[config.mk]
export PLATFORM = ihp-sg13g2
export DESIGN_NAME = regfile_writeback
export DESIGN_NICKNAME = d
export VERILOG_FILES = /design/src/rtl/regfile_writeback.sv
export SDC_FILE = /design/constraint.sdc
export NUM_CORES = 1
export LEC_CHECK = 0
export ABC_CLOCK_PERIOD_IN_PS = 3350
export BUFFER_PORTS_ARGS = -buffer_cell sg13g2_buf_1
export CAP_MARGIN = 10
export CORE_ASPECT_RATIO = 0.7
export CORE_MARGIN = 24
export CORE_UTILIZATION = 52
export DETAILED_ROUTE_END_ITERATION = 10
export PLACE_DENSITY = 0.86
export SLEW_MARGIN = 20
export SYNTH_ARGS = -nofsm -noshare
export SYNTH_HDL_FRONTEND = slang
export SYNTH_SLANG_ARGS = --single-unit
[constraint.sdc]
create_clock -name clk -period 3.35 [get_ports clk]
set_input_delay 0.67 -clock clk [delete_from_list [all_inputs] [get_ports clk]]
set_output_delay 0.67 -clock clk [all_outputs]
set_load 0.005 [all_outputs]
[src/rtl/regfile_writeback.sv]
// Write-back queue: two producers (load path over ALU) feed an in-order FIFO
// that drives the register file's single write port and a per-register pending mask.
module regfile_writeback #(
    parameter int DATA_W = 32,
    parameter int ADDR_W = 5,
    parameter int DEPTH  = 4
) (
    input  logic                       clk,
    input  logic                       rst_n,
    input  logic                       mem_valid,
    output logic                       mem_ready,
    input  logic [ADDR_W-1:0]          mem_reg,
    input  logic [DATA_W-1:0]          mem_data,
    input  logic                       alu_valid,
    output logic                       alu_ready,
    input  logic [ADDR_W-1:0]          alu_reg,
    input  logic [DATA_W-1:0]          alu_data,
    input  logic                       wb_stall,
    output logic                       reg_write,
    output logic [ADDR_W-1:0]          write_register,
    output logic [DATA_W-1:0]          write_data,
    output logic [2**ADDR_W-1:0]       pending,
    output logic [$clog2(DEPTH+1)-1:0] fifo_count
);
    localparam int PTR_W = $clog2(DEPTH);
    localparam int CNT_W = $clog2(DEPTH+1);
    localparam int NREG  = 2**ADDR_W;

    logic [ADDR_W-1:0] reg_q  [DEPTH];
    logic [DATA_W-1:0] data_q [DEPTH];
    logic [PTR_W-1:0]  wr_ptr_q, wr_ptr_d;
    logic [PTR_W-1:0]  rd_ptr_q, rd_ptr_d;
    logic [CNT_W-1:0]  count_q, count_d;

    logic              full, empty, enq, deq;
    logic [ADDR_W-1:0] enq_reg;
    logic [DATA_W-1:0] enq_data;

    assign full      = (count_q == CNT_W'(DEPTH));
    assign empty     = (count_q == '0);
    assign mem_ready = !full;
    assign alu_ready = !full && !mem_valid;
    assign enq       = (mem_valid && mem_ready) || (alu_valid && alu_ready);
    assign deq       = !empty && !wb_stall;
    assign enq_reg   = mem_valid ? mem_reg  : alu_reg;
    assign enq_data  = mem_valid ? mem_data : alu_data;

    // Write port is decoded from the queue head only, so it holds through the falling edge.
    assign reg_write      = deq;
    assign write_register = deq ? reg_q[rd_ptr_q]  : '0;
    assign write_data     = deq ? data_q[rd_ptr_q] : '0;
    assign fifo_count     = count_q;

    always_comb begin
        wr_ptr_d = wr_ptr_q;
        rd_ptr_d = rd_ptr_q;
        count_d  = count_q;
        if (enq) wr_ptr_d = wr_ptr_q + 1'b1;
        if (deq) rd_ptr_d = rd_ptr_q + 1'b1;
        case ({enq, deq})
            2'b10:   count_d = count_q + 1'b1;
            2'b01:   count_d = count_q - 1'b1;
            default: count_d = count_q;
        endcase
    end

    // Walk occupied slots from the head; pointers wrap since DEPTH is a power of two.
    always_comb begin
        logic [PTR_W-1:0] idx;
        pending = '0;
        idx     = '0;
        for (int k = 0; k < DEPTH; k++) begin
            idx = rd_ptr_q + PTR_W'(k);
            if (CNT_W'(k) < count_q) pending[reg_q[idx]] = 1'b1;
        end
    end

    always_ff @(posedge clk or negedge rst_n) begin
        if (!rst_n) begin
            wr_ptr_q <= '0;
            rd_ptr_q <= '0;
            count_q  <= '0;
        end else begin
            wr_ptr_q <= wr_ptr_d;
            rd_ptr_q <= rd_ptr_d;
            count_q  <= count_d;
        end
    end

    always_ff @(posedge clk) begin
        if (enq) begin
            reg_q[wr_ptr_q]  <= enq_reg;
            data_q[wr_ptr_q] <= enq_data;
        end
    end

    logic unused_nreg;
    assign unused_nreg = (NREG == 0);
endmodule

==> results_tabular.tex, run 1 <==
\begin{tabular}{lr}
\hline
Metric & Value \\
\hline
\multicolumn{2}{l}{\textbf{Power and ir drop}} \\
\quad Leakage power total & between 700 and 800 nW \\
\quad Worst vdd rail ir drop & 0.0129 V \\
\quad Power dissipated by switching net loads & 2.88 mW \\
\quad Clk pwr share & 0.217 \\
\quad Switching Share & 0.304 \\
\quad Combinational share of power & 0.356 \\
\quad Internal power component & around 6.6 mW \\
\quad Power per cell area & a little under 500 mW/mm2 \\
\quad Sequential group share of total power & 0.427 \\
\multicolumn{2}{l}{\textbf{Floorplan}} \\
\quad Core Area & between 0.03 and 0.04 mm2 \\
\quad Starting Density & 0.534 \\
\quad Die Ht & about 200 um \\
\quad Ports placed on the boundary & approximately 150 \\
\quad Horizontal die dimension & about 260 um \\
\quad Row cnt & 38 \\
\quad Number of well taps & 0 \\
\quad Floorplan die area & about 0.05 mm2 \\
\multicolumn{2}{l}{\textbf{Timing}} \\
\quad Setup repair after global routing missed its margin & no \\
\quad Hold violation total from the final report & 0 \\
\quad Hold slack final & about 0.28 ns \\
\quad Max Slew Vio Count & 0 \\
\quad Worst-case clock skew & about 0.0081 ns \\
\quad Setup violation total in the final timing report & 0 \\
\quad Worst max-slew margin expressed relative to the limit & 0.830 \\
\quad Max-fanout violation count & 1 \\
\quad Setup TNS Final & 0 ns \\
\quad Highest clock rate & 368 MHz \\
\quad Slew at the pin with the worst max-slew slack & approximately 0.43 ns \\
\quad Share of the cycle needed by the critical path after routing & 0.812 \\
\quad Post-layout minimum cycle time & 2.72 ns \\
\multicolumn{2}{l}{\textbf{Drt}} \\
\quad Wirelength per Cell & roughly 28 um \\
\quad Residual DRC & 0 \\
\quad Routed Metal3 length & around 16 mm \\
\quad Iteration-0 DRC Markers & 486 \\
\quad WL final & 35.3 mm \\
\quad First drt pass iteration count & 5 \\
\quad Detailed-route via count & roughly 7500 \\
\quad Total routed wire length on the Metal2 layer & around 18 mm \\
\quad Antenna Violating Nets Remaining & 0 \\
\quad Per-cell via count in the routed design & 5.97 \\
\quad Wire length on Metal4 & $\sim$890 um \\
\multicolumn{2}{l}{\textbf{Worst setup path}} \\
\quad Max FO, Critical Path & 8 \\
\quad Slowest stage cell on the critical path & nor2b\_1 \\
\quad Worst setup path endpoint & pending[4] \\
\quad Largest delay contributor family on the critical path & buffers and inverters \\
\quad Data required time of the worst path & about 2.7 ns \\
\quad Worst path arrival time & around 2.1 ns \\
\quad Critical Path Sink Type & output pin \\
\quad Critical Path Start & rd\_ptr\_q[1]\$\_DFFE\_PN0P\_ \\
\quad Capturing point of the worst reg2reg path & data\_q[2][17]\$\_DFFE\_PP\_ \\
\quad Buffer and inverter count on the worst path & 3 \\
\quad Cell-by-cell listing of the critical path & buf\_1 > buf\_1 > mux4\_1 > nor2b\_1 > a22oi\_1 > nand2\_1 > buf\_1 \\
\quad Crit Path Class & reg -> out \\
\quad Type of element launching the critical path & flip-flop \\
\quad Crit path largest cell delay & 0.40 ns \\
\quad Crit path top cell by count & buf\_1 \\
\quad Worst r2r src & fifo\_count[0]\$\_DFFE\_PN0P\_ \\
\quad Logic depth of the worst setup path including buffers & 7 \\
\quad Flop2flop setup slack & approximately 1.6 ns \\
\quad Worst reg2reg path depth & 8 \\
\multicolumn{2}{l}{\textbf{Synthesis}} \\
\quad Post-synth top flop & dfrbpq\_1 \\
\quad Share of the synthesized area in the top cell type & 0.472 \\
\quad Combined area of all synthesized cells & about 0.016 mm2 \\
\quad Yosys warning total & 1 \\
\quad Post-synth cell types & 27 \\
\quad Post-synthesis instance total & $\sim$900 \\
\quad Leading post-synthesis cells by cell area & dfrbpq\_1 (47\%), mux4\_1 (12\%), nand2\_1 (8.5\%), o21ai\_1 (8.5\%), a22oi\_1 (4.3\%) \\
\quad Post-synth top area cell & dfrbpq\_1 \\
\quad Post-synthesis sequential area ratio & 0.472 \\
\quad Flops \& latches, synth & about 160 \\
\quad Avg Cell Area, Syn & around 18 um2 \\
\multicolumn{2}{l}{\textbf{Final layout}} \\
\quad Antenna fix cells & 0 \\
\quad Synth-to-Final Area Change & 20.0\% \\
\quad Net count reported at finish & between 1000 and 1500 \\
\quad Fraction of layout cells with a size suffix above 1 & 0.0679 \\
\multicolumn{2}{l}{\textbf{Run status}} \\
\quad Result of the run & complete, but fails checks \\
\quad Failing checks & max-fanout violations \\
\multicolumn{2}{l}{\textbf{GRT}} \\
\quad Number of antenna violations at the first check in global routing & 0 \\
\quad Largest net degree at the start of global routing & 17 \\
\quad GRT Resource Usage Total & 0.0911 \\
\quad Total global routing overflow & 0 \\
\quad Vias in the first global route & roughly 7700 \\
\quad Global-route wire length before repair & 54.1 mm \\
\multicolumn{2}{l}{\textbf{CTS}} \\
\quad Clock latency on the worst-skew pair & between 0.3 and 0.4 ns \\
\quad TritonCTS clock tree & built \\
\quad Clock Sink Count & 155 \\
\quad CTS buffer count & 49 \\
\quad Clock transition at the register clock pins on the worst setup and hold paths after CTS & approximately 0.030 ns \\
\quad Deepest level of the CTS H-tree & 5 \\
\quad Maximum root-to-sink buffer count & 3 \\
\quad Number of hold buffers added after CTS & 0 \\
\quad Post-cts repair resize count & 0 \\
\quad Buffers inserted during post-CTS setup optimization & 0 \\
\quad Clock tree root driver cell & buf\_8 \\
\multicolumn{2}{l}{\textbf{Placed design}} \\
\quad DPL Wire Length & around 27 mm \\
\quad Number of input and output port buffers inserted & between 150 and 200 \\
\quad Global placement routability congestion & 0.570 \\
\multicolumn{2}{l}{\textbf{Min path}} \\
\quad Tightest Hold Check Type & reg -> reg \\
\multicolumn{2}{l}{\textbf{Run}} \\
\quad \# Max-Cap Violations & 0 \\
\hline
\end{tabular}
how the worst min path moves through the flow:
| stage | cells past startpoint | to | slack [ns] | start |
|---|---|---|---|---|
| 4_1_cts | 2 | data_q[2][20]$_DFFE_PP_ | 0.28 | data_q[2][20]$_DFFE_PP_ |
| 2_1_floorplan | 2 | data_q[1][0]$_DFFE_PP_ | 0.26 | data_q[1][0]$_DFFE_PP_ |
| 5_1_grt | 2 | data_q[0][9]$_DFFE_PP_ | 0.29 | data_q[0][9]$_DFFE_PP_ |
| 3_3_place_gp | 2 | data_q[1][28]$_DFFE_PP_ | 0.27 | data_q[1][28]$_DFFE_PP_ |
| 6_report | 2 | data_q[0][9]$_DFFE_PP_ | 0.28 | data_q[0][9]$_DFFE_PP_ |
| 3_5_place_dp | 2 | data_q[3][12]$_DFFE_PP_ | 0.28 | data_q[3][12]$_DFFE_PP_ |
Yosys cell counts (all sizes together), types with 7 or more instances:
cell type / number
dfrbpq: 155
a22oi: 64
buf: 82
nor2b: 45
nand2b: 14
and2: 42
mux4: 52
nor2: 40
nand2: 189
or2: 7
o21ai: 150
a21oi: 40
routing by layer:
metal	vias to the layer above	global-route usage	share of wire
Metal3	174	0.152	0.46
Metal2	3417	0.219	0.52
Metal5	-	0	0.00023
Metal4	2	0.000594	0.025
Metal1	3880	-	-
metrics by stage:
step / cell area, um2 / utilization / instances / power, mW / setup WS (ns)
detailed placement: 17800 / 0.590 / 1198 / 7.39 / 1.00
global placement: 17800 / 0.590 / 1198 / 7.24 / 1.03
global route: 19300 / 0.640 / 1252 / 9.97 / 0.505
finish: 19300 / 0.640 / 1252 / 9.49 / 0.630
floorplan: 17100 / - / 1044 / 6.69 / 1.61
CTS: 19300 / 0.640 / 1252 / 9.48 / 0.595
state kept, by name, summed over array words and instances (netlist names):
register,count
reg_q,20
rd_ptr_q,2
fifo_count,3
data_q,128
wr_ptr_q,2
cell families (layout without fill, tap and decap cells):
family | Yosys count | in the layout | share of synthesized area
xor gates and xnor gates | 7 | 7 | 0.00632
buffers and inverters | 83 | 291 | 0.0688
muxes | 53 | 53 | 0.124
and+or+nand+nor | 344 | 344 | 0.177
AOI/OAI and AO/OA | 254 | 254 | 0.151
other | 1 | 148 | 0.000451
DFF | 155 | 155 | 0.472
tightest hold or removal path: stages (launching register included):
cell      delay, ns
dfrbpq_1       0.17
nand2_1        0.04
o21ai_1        0.04
layout make-up:
type | instances | area, um2
flip-flops and latches | 155 | 7590
clock buffers | 49 | 1500
fillers | 1520 | 10800
clock inverters | 5 | 27.2
tie cells | 148 | 1070
multi-input cells | 658 | 7370
repair buffers | 236 | 1720
inverters | 1 | 5.44
power groups by stage:
stage	registers [mW]	clock network, mW	logic (mW)
2_1_floorplan	3.89	0	2.80
3_3_place_gp	4.02	0	3.22
3_5_place_dp	4.06	0	3.33
4_1_cts	4.05	2.07	3.37
5_1_grt	4.11	2.16	3.70
6_report	4.05	2.06	3.38
cells in the final DEF (no fill, tap or decap):
cell type,count
a21oi_1,39
a21oi_2,1
a22oi_1,64
and2_1,42
buf_1,234
buf_16,16
buf_2,1
buf_4,1
buf_8,33
dfrbpq_1,155
inv_1,6
mux2_1,1
mux4_1,52
nand2_1,189
nand2b_1,9
nand2b_2,5
nand3_1,3
nand3b_1,3
nor2_1,12
nor2_2,28
nor2b_1,45
nor3_1,1
o21ai_1,150
or2_1,7
tiehi,148
xnor2_1,4
xor2_1,3
No activity file was read; power rests on OpenSTA's default activity.
==> run 2, diff against run 1 <==
--- a/config.mk
+++ b/config.mk
@@ -5,14 +5,14 @@
 export SDC_FILE = /design/constraint.sdc
 export NUM_CORES = 1
 export LEC_CHECK = 0
-export ABC_CLOCK_PERIOD_IN_PS = 3350
+export ABC_CLOCK_PERIOD_IN_PS = 2400
 export BUFFER_PORTS_ARGS = -buffer_cell sg13g2_buf_1
 export CAP_MARGIN = 10
 export CORE_ASPECT_RATIO = 0.7
 export CORE_MARGIN = 24
 export CORE_UTILIZATION = 52
 export DETAILED_ROUTE_END_ITERATION = 10
-export PLACE_DENSITY = 0.86
+export PLACE_DENSITY = 0.89
 export SLEW_MARGIN = 20
 export SYNTH_ARGS = -nofsm -noshare
 export SYNTH_HDL_FRONTEND = slang
==> constraint.sdc (replaced) <==
create_clock -name clk -period 2.4 [get_ports clk]
set_input_delay 0.48 -clock clk [delete_from_list [all_inputs] [get_ports clk]]
set_output_delay 0.48 -clock clk [all_outputs]
set_load 0.005 [all_outputs]
==> run 2 against run 1 <==
The run still ends with max-fanout violations unresolved. Setup slack got worse by 0.53 ns. Via count rose by 2.0%. Sequential cell count did not move. Clock skew fell by 0.0028 ns. Routed wire length rose by 0.76%. Final area rose by 0.92%. Global-route usage rose by 0.18 points. Register-to-register slack got worse by 0.85 ns. Cell count rose by 1.2%. Sequential power rose by 40%. Utilization rose by 0.59 points. Critical endpoint is now pending[15]. Largest cell class unchanged.
==> results_tabular.tex, run 2 (synthesis results as in run 1) <==
\begin{tabular}{lr}
\hline
Metric & Value \\
\hline
\multicolumn{2}{l}{\textbf{Drt}} \\
\quad Wire length on Metal4 & 1.21 mm (+37\%) \\
\quad Total routed wire length on the Metal2 layer & 18.4 mm (+1.4\%) \\
\quad Routed Metal3 length & 15.9 mm (-1.9\%) \\
\quad First drt pass iteration count & 4 (-1) \\
\quad Iteration-0 DRC Markers & 383 (-21\%) \\
\quad WL final & 35.6 mm (+0.76\%) \\
\quad Detailed-route via count & 7622 (+2.0\%) \\
\quad Per-cell via count in the routed design & 6.02 (+0.79\%) \\
\quad Wirelength per Cell & 28.1 um (-0.44\%) \\
\quad Residual DRC & 0 (unchanged) \\
\quad Antenna Violating Nets Remaining & 0 (unchanged) \\
\multicolumn{2}{l}{\textbf{Floorplan}} \\
\quad Die Ht & 195 um (unchanged) \\
\quad Floorplan die area & 0.0504 mm2 (unchanged) \\
\quad Core Area & 0.0301 mm2 (unchanged) \\
\quad Starting Density & 0.534 (unchanged) \\
\quad Horizontal die dimension & 258 um (unchanged) \\
\quad Row cnt & 38 (unchanged) \\
\quad Ports placed on the boundary & 154 (unchanged) \\
\quad Number of well taps & 0 (unchanged) \\
\multicolumn{2}{l}{\textbf{Power and ir drop}} \\
\quad Post-layout total power & 13.4 mW (+41\%) \\
\quad Combinational share of power & 0.363 (+0.007) \\
\quad Clk pwr share & 0.214 (-0.003) \\
\quad Power per cell area & 686 mW/mm2 (+40\%) \\
\quad Worst vdd rail ir drop & 0.0107 V (-17\%) \\
\quad Sequential group share of total power & 0.423 (-0.004) \\
\quad Switching Share & 0.305 (+0.000664) \\
\quad Leakage power total & 805 nW (+1.1\%) \\
\quad Power dissipated by switching net loads & 4.07 mW (+41\%) \\
\quad Internal power component & 9.29 mW (+41\%) \\
\multicolumn{2}{l}{\textbf{CTS}} \\
\quad Clock tree root driver cell & buf\_8 \\
\quad Deepest level of the CTS H-tree & 5 (unchanged) \\
\quad Clock transition at the register clock pins on the worst setup and hold paths after CTS & 0.02 ns (about the same) \\
\quad Buffers inserted during post-CTS setup optimization & 0 (unchanged) \\
\quad Maximum root-to-sink buffer count & 3 (unchanged) \\
\quad TritonCTS clock tree & built \\
\quad Clock Sink Count & 155 (unchanged) \\
\quad CTS buffer count & 49 (unchanged) \\
\quad Post-cts repair resize count & 0 (unchanged) \\
\quad Clock latency on the worst-skew pair & 0.37 ns (about the same) \\
\quad Number of hold buffers added after CTS & 0 (unchanged) \\
\multicolumn{2}{l}{\textbf{Timing}} \\
\quad Slew at the pin with the worst max-slew slack & 0.401 ns (-0.0258 ns) \\
\quad Worst max-slew margin expressed relative to the limit & 0.840 (+0.0103) \\
\quad Max Slew Vio Count & 0 (unchanged) \\
\quad Share of the cycle needed by the critical path after routing & 0.957 \\
\quad Setup TNS Final & 0 ns (unchanged) \\
\quad Setup repair after global routing missed its margin & yes \\
\quad Hold slack final & 0.279 ns (-0.000644 ns) \\
\quad Worst-case clock skew & 0.00533 ns (-0.00281 ns) \\
\quad Post-layout minimum cycle time & approximately 2.3 ns \\
\quad Setup violation total in the final timing report & 0 (unchanged) \\
\quad Highest clock rate & 435 MHz \\
\quad Max-fanout violation count & 1 (unchanged) \\
\quad Hold violation total from the final report & 0 (unchanged) \\
\multicolumn{2}{l}{\textbf{Run status}} \\
\quad Result of the run & complete, but fails checks \\
\quad Failing checks & max-fanout violations \\
\multicolumn{2}{l}{\textbf{Worst setup path}} \\
\quad Type of element launching the critical path & flip-flop \\
\quad Buffer and inverter count on the worst path & 2 (-1) \\
\quad Max FO, Critical Path & 8 (unchanged) \\
\quad Slowest stage cell on the critical path & dfrbpq\_1 \\
\quad Worst path arrival time & 1.82 ns (-0.23 ns) \\
\quad Crit Path Class & reg -> out \\
\quad Worst reg2reg path depth & 8 (unchanged) \\
\quad Largest delay contributor family on the critical path & simple AND/OR/NAND/NOR gates \\
\quad Cell-by-cell listing of the critical path & buf\_1 > mux4\_1 > nor2b\_1 > a22oi\_1 > nand2\_1 > buf\_1 \\
\quad Data required time of the worst path & 1.92 ns (-0.76 ns) \\
\quad Critical Path Sink Type & output pin \\
\quad Crit path largest cell delay & 0.34 ns (-0.06 ns) \\
\quad Logic depth of the worst setup path including buffers & 6 (-1) \\
\quad Crit path top cell by count & buf\_1 \\
\multicolumn{2}{l}{\textbf{Final layout}} \\
\quad Max FFs per register & 128 (unchanged) \\
\quad Fraction of layout cells with a size suffix above 1 & 0.0805 (+0.0126) \\
\quad Net count reported at finish & 1343 (+1.1\%) \\
\quad Synth-to-Final Area Change & 21.1\% \\
\quad Commonest cells after routing, fill and taps aside & buf\_1 (236), nand2\_1 (189), dfrbpq\_1 (155) \\
\quad Antenna fix cells & 0 (unchanged) \\
\quad Most common cell after layout, fill and taps aside & buf\_1 \\
\quad Largest reg by FF count & data\_q \\
\multicolumn{2}{l}{\textbf{GRT}} \\
\quad GRT Resource Usage Total & 0.0929 (+0.00176) \\
\quad Total global routing overflow & 0 (unchanged) \\
\quad Global-route wire length before repair & 55.3 mm (+2.3\%) \\
\quad Number of antenna violations at the first check in global routing & 0 (unchanged) \\
\quad Largest net degree at the start of global routing & 17 (unchanged) \\
\quad Vias in the first global route & 7917 (+2.8\%) \\
\multicolumn{2}{l}{\textbf{Run}} \\
\quad \# Max-Cap Violations & 0 (unchanged) \\
\multicolumn{2}{l}{\textbf{Placed design}} \\
\quad DPL Wire Length & 27.8 mm (+1.9\%) \\
\quad Global placement routability congestion & 0.563 (-1.1\%) \\
\quad Number of input and output port buffers inserted & 153 (unchanged) \\
\multicolumn{2}{l}{\textbf{Min path}} \\
\quad Tightest Hold Check Type & reg -> reg \\
\quad Number of cells traversed by the worst hold path & 2 (unchanged) \\
\hline
\end{tabular}
-- run 2: per-stage QoR --
| stage | worst slack, ns | area (um2) | cells | util |
|---|---|---|---|---|
| 3_3_place_gp | 0.478 | 17900 | 1213 | 0.595 |
| 6_report | 0.104 | 19500 | 1267 | 0.646 |
| 2_1_floorplan | 0.926 | 17100 | 1044 | - |
| 5_1_grt | -0.0349 | 19500 | 1267 | 0.646 |
| 3_5_place_dp | 0.430 | 17900 | 1213 | 0.595 |
| 4_1_cts | 0.0405 | 19500 | 1267 | 0.646 |
-- run 2: path summary, 6_finish.rpt --
| path | start | to | slack, ns |
|---|---|---|---|
| max | rd_ptr_q[1]$_DFFE_PN0P_ | pending[15] | 0.10 |
| min | data_q[0][24]$_DFFE_PP_ | data_q[0][24]$_DFFE_PP_ | 0.28 |
| max reg2reg | fifo_count[0]$_DFFE_PN0P_ | data_q[1][18]$_DFFE_PP_ | 0.75 |
| min reg2reg | data_q[0][24]$_DFFE_PP_ | data_q[0][24]$_DFFE_PP_ | 0.28 |
| max in group asynchronous | rst_n | wr_ptr_q[1]$_DFFE_PN0P_ | 1.92 |
| min in group asynchronous | rst_n | fifo_count[2]$_DFFE_PN0P_ | 0.46 |
-- run 2: power by group through the flow --
stage / sequential, mW / clock (mW) / combinational [mW]
3_5_place_dp: 5.67 / 0 / 4.72
5_1_grt: 5.75 / 2.99 / 5.30
6_report: 5.66 / 2.86 / 4.85
2_1_floorplan: 5.43 / 0 / 3.91
3_3_place_gp: 5.60 / 0 / 4.55
4_1_cts: 5.65 / 2.87 / 4.79
-- run 2: layout make-up --
class,count,area (um2)
sequential,155,7590
timing repair buffer,251,1890
fill,1422,10700
inverter,1,5.44
clock buffer,49,1500
clock inverter,5,27.2
multi-input combinational,658,7390
tie,148,1070
-- run 2: layer usage --
layer,share of wire,global-route usage
Metal5,0,0
Metal4,0.034,0.000934
Metal3,0.45,0.151
Metal2,0.52,0.226
-- run 2: worst reg2reg max path: cells and delay by family (launching register included) --
family	cells	stage delay, ns
buffers and inverters	3	0.54
AND/OR/NAND/NOR	3	0.59
AO/OA/AOI/OAI	2	0.21
flip-flops	1	0.18
==> run 3, diff against run 2 <==
--- a/config.mk
+++ b/config.mk
@@ -5,14 +5,14 @@
 export SDC_FILE = /design/constraint.sdc
 export NUM_CORES = 1
 export LEC_CHECK = 0
-export ABC_CLOCK_PERIOD_IN_PS = 2400
+export ABC_CLOCK_PERIOD_IN_PS = 2600
 export BUFFER_PORTS_ARGS = -buffer_cell sg13g2_buf_1
 export CAP_MARGIN = 10
 export CORE_ASPECT_RATIO = 0.7
 export CORE_MARGIN = 24
 export CORE_UTILIZATION = 52
 export DETAILED_ROUTE_END_ITERATION = 10
-export PLACE_DENSITY = 0.89
+export PLACE_DENSITY = 0.86
 export SLEW_MARGIN = 20
 export SYNTH_ARGS = -nofsm -noshare
 export SYNTH_HDL_FRONTEND = slang
==> constraint.sdc (replaced) <==
create_clock -name clk -period 2.6 [get_ports clk]
set_input_delay 0.52 -clock clk [delete_from_list [all_inputs] [get_ports clk]]
set_output_delay 0.52 -clock clk [all_outputs]
set_load 0.005 [all_outputs]
==> run 3 against run 2 <==
The run still ends with max-fanout violations unresolved. Die area unchanged. Global-route usage decreased by 0.35 points. Clock skew up 0.00063 ns. Via count down 1.9%. Sequential power decreased by 8.0%. Sequential cell count unchanged. Total power down 8.7%. Final area decreased by 0.49%. Critical path type unchanged. Largest cell class unchanged. Largest power group unchanged.
==> results_tabular.tex, run 3 (synthesis results as in run 1) <==
\begin{tabular}{lr}
\hline
Metric & Value \\
\hline
\multicolumn{2}{l}{\textbf{GRT}} \\
\quad Number of antenna violations at the first check in global routing & 0 (unchanged) \\
\quad GRT Resource Usage Total & 0.0894 (-0.00353) \\
\quad Total global routing overflow & 0 (unchanged) \\
\quad Global-route wire length before repair & 53.3 mm (-3.7\%) \\
\quad Largest net degree at the start of global routing & 17 (unchanged) \\
\quad Vias in the first global route & 7826 (-1.1\%) \\
\multicolumn{2}{l}{\textbf{Floorplan}} \\
\quad Horizontal die dimension & 258 um (unchanged) \\
\quad Ports placed on the boundary & 154 (unchanged) \\
\quad Core Area & 0.0301 mm2 (unchanged) \\
\quad Number of well taps & 0 (unchanged) \\
\quad Starting Density & 0.534 (unchanged) \\
\quad Row cnt & 38 (unchanged) \\
\quad Die Ht & 195 um (unchanged) \\
\quad Floorplan die area & 0.0504 mm2 (unchanged) \\
\multicolumn{2}{l}{\textbf{CTS}} \\
\quad Maximum root-to-sink buffer count & 3 (unchanged) \\
\quad Number of hold buffers added after CTS & 0 (unchanged) \\
\quad TritonCTS clock tree & built \\
\quad Clock Sink Count & 155 (unchanged) \\
\quad Clock transition at the register clock pins on the worst setup and hold paths after CTS & 0.03 ns (about the same) \\
\quad Buffers inserted during post-CTS setup optimization & 0 (unchanged) \\
\quad Clock latency on the worst-skew pair & 0.37 ns (about the same) \\
\quad Clock tree root driver cell & buf\_8 \\
\quad Post-cts repair resize count & 0 (unchanged) \\
\quad Deepest level of the CTS H-tree & 5 (unchanged) \\
\quad CTS buffer count & 49 (unchanged) \\
\multicolumn{2}{l}{\textbf{Placed design}} \\
\quad Global placement routability congestion & 0.552 (-2.0\%) \\
\quad Placed instance count & 1208 (-0.41\%) \\
\quad DPL Wire Length & 27.6 mm (-0.79\%) \\
\quad Number of input and output port buffers inserted & 153 (unchanged) \\
\multicolumn{2}{l}{\textbf{Final layout}} \\
\quad Synth-to-Final Area Change & 20.5\% \\
\quad Filler Cell Count & 1495 (+5.1\%) \\
\quad Fraction of layout cells with a size suffix above 1 & 0.0737 (-0.00681) \\
\quad Antenna fix cells & 0 (unchanged) \\
\quad Commonest cells after routing, fill and taps aside & buf\_1 (236), nand2\_1 (189), dfrbpq\_1 (155) \\
\quad Net count reported at finish & 1338 (-0.37\%) \\
\quad Max FFs per register & 128 (unchanged) \\
\quad Area of the multi-input gates & 0.00737 mm2 (-0.20\%) \\
\quad Largest reg by FF count & data\_q \\
\quad Total area of sequential cells & 0.00759 mm2 (unchanged) \\
\quad Most common cell after layout, fill and taps aside & buf\_1 \\
\quad Filler-free cell count of the finished design & 1262 (-0.39\%) \\
\multicolumn{2}{l}{\textbf{Worst setup path}} \\
\quad Critical Path Sink Type & output pin \\
\quad Max FO, Critical Path & 8 (unchanged) \\
\quad Worst path arrival time & 1.92 ns (+0.10 ns) \\
\quad Crit Path Class & reg -> out \\
\quad Type of element launching the critical path & flip-flop \\
\quad Data required time of the worst path & 2.08 ns (+0.16 ns) \\
\multicolumn{2}{l}{\textbf{Timing}} \\
\quad Share of the cycle needed by the critical path after routing & 0.937 \\
\quad Setup violation total in the final timing report & 0 (unchanged) \\
\quad Worst max-slew margin expressed relative to the limit & 0.831 (-0.00877) \\
\quad Setup TNS Final & 0 ns (unchanged) \\
\quad Post-layout minimum cycle time & around 2.4 ns \\
\quad Worst-case clock skew & 0.00595 ns (+0.000628 ns) \\
\quad Highest clock rate & between 400 and 500 MHz \\
\quad Setup repair after global routing missed its margin & no \\
\quad Max-fanout violation count & 1 (unchanged) \\
\quad Slew at the pin with the worst max-slew slack & 0.423 ns (+0.0220 ns) \\
\quad Hold violation total from the final report & 0 (unchanged) \\
\quad Max Slew Vio Count & 0 (unchanged) \\
\multicolumn{2}{l}{\textbf{Power and ir drop}} \\
\quad Internal power component & 8.53 mW (-8.2\%) \\
\quad Leakage power total & 798 nW (-0.78\%) \\
\quad Worst vdd rail ir drop & 0.0107 V (about the same) \\
\quad Combinational share of power & 0.358 (-0.005) \\
\quad Power dissipated by switching net loads & 3.68 mW (-9.6\%) \\
\quad Clk pwr share & 0.215 (about the same) \\
\quad Sequential group share of total power & 0.427 (+0.004) \\
\quad Power per cell area & 630 mW/mm2 (-8.2\%) \\
\quad Switching Share & 0.301 (-0.00330) \\
\multicolumn{2}{l}{\textbf{Drt}} \\
\quad WL final & 34.5 mm (-2.9\%) \\
\quad Per-cell via count in the routed design & 5.93 (-1.5\%) \\
\quad Detailed-route via count & 7478 (-1.9\%) \\
\quad Iteration-0 DRC Markers & 383 (unchanged) \\
\quad Antenna Violating Nets Remaining & 0 (unchanged) \\
\quad Residual DRC & 0 (unchanged) \\
\quad Wirelength per Cell & 27.4 um (-2.5\%) \\
\quad First drt pass iteration count & 4 (unchanged) \\
\multicolumn{2}{l}{\textbf{Run status}} \\
\quad Result of the run & complete, but fails checks \\
\quad Failing checks & max-fanout violations \\
\multicolumn{2}{l}{\textbf{Min path}} \\
\quad Tightest Hold Check Type & reg -> reg \\
\multicolumn{2}{l}{\textbf{Run}} \\
\quad \# Max-Cap Violations & 0 (unchanged) \\
\hline
\end{tabular}
[run 3: changes by cell type in the layout (fill, tap and decap cells not counted), sizes merged]
cell,change
buf,-5
[run 3: power by group through the flow]
stage	clock network (mW)	logic, mW	registers, mW
after floorplan	0	3.61	5.01
after detailed placement	0	4.34	5.23
after global placement	0	4.20	5.17
after global routing	2.77	4.78	5.29
after CTS	2.65	4.38	5.21
final	2.63	4.37	5.21
[run 3: path summary, 6_finish.rpt]
check,start,to,slack [ns],cells after the start
worst max-delay path,rd_ptr_q[1]$_DFFE_PN0P_,write_data[8],0.16,7
worst min-delay path,data_q[1][0]$_DFFE_PP_,data_q[1][0]$_DFFE_PP_,0.28,2
worst max register to register,fifo_count[0]$_DFFE_PN0P_,data_q[0][18]$_DFFE_PP_,1.03,7
worst min register to register,data_q[1][0]$_DFFE_PP_,data_q[1][0]$_DFFE_PP_,0.28,2
max in group asynchronous,rst_n,rd_ptr_q[1]$_DFFE_PN0P_,2.05,1
min in group asynchronous,rst_n,fifo_count[1]$_DFFE_PN0P_,0.52,1
[run 3: final cells by class]
class | count | share of cell area
Multi-Input combinational cell | 658 | 0.380
Sequential cell | 155 | 0.392
Tie cell | 148 | 0.0554
Timing Repair Buffer | 246 | 0.0931
Inverter | 1 | 0.000281
Clock inverter | 5 | 0.00140
Clock buffer | 49 | 0.0776
[run 3: through the flow]
stage / setup slack, ns / utilization / cell area [um2] / hold WS [ns] / total power, mW
6_report: 0.164 / 0.643 / 19400 / 0.282 / 12.2
5_1_grt: 0.0495 / 0.643 / 19400 / 0.296 / 12.8
4_1_cts: 0.139 / 0.643 / 19400 / 0.283 / 12.2
3_5_place_dp: 0.543 / 0.592 / 17800 / 0.276 / 9.57
3_3_place_gp: 0.638 / 0.592 / 17800 / 0.271 / 9.37
2_1_floorplan: 1.09 / - / 17100 / 0.262 / 8.62
[run 3: worst max-delay path: stages (launching register included)]
cell,delay [ns]
dfrbpq_1,0.28
buf_2,0.22
buf_1,0.16
buf_1,0.25
buf_1,0.27
mux4_1,0.19
and2_1,0.09
buf_1,0.08
[run 3: metal layers]
metal	track usage	wire length [um]	vias up
Metal3	0.153	16000	192
Metal4	0.0000849	733	4
Metal5	0	15	-
Metal2	0.209	17800	3377
Metal1	-	-	3905
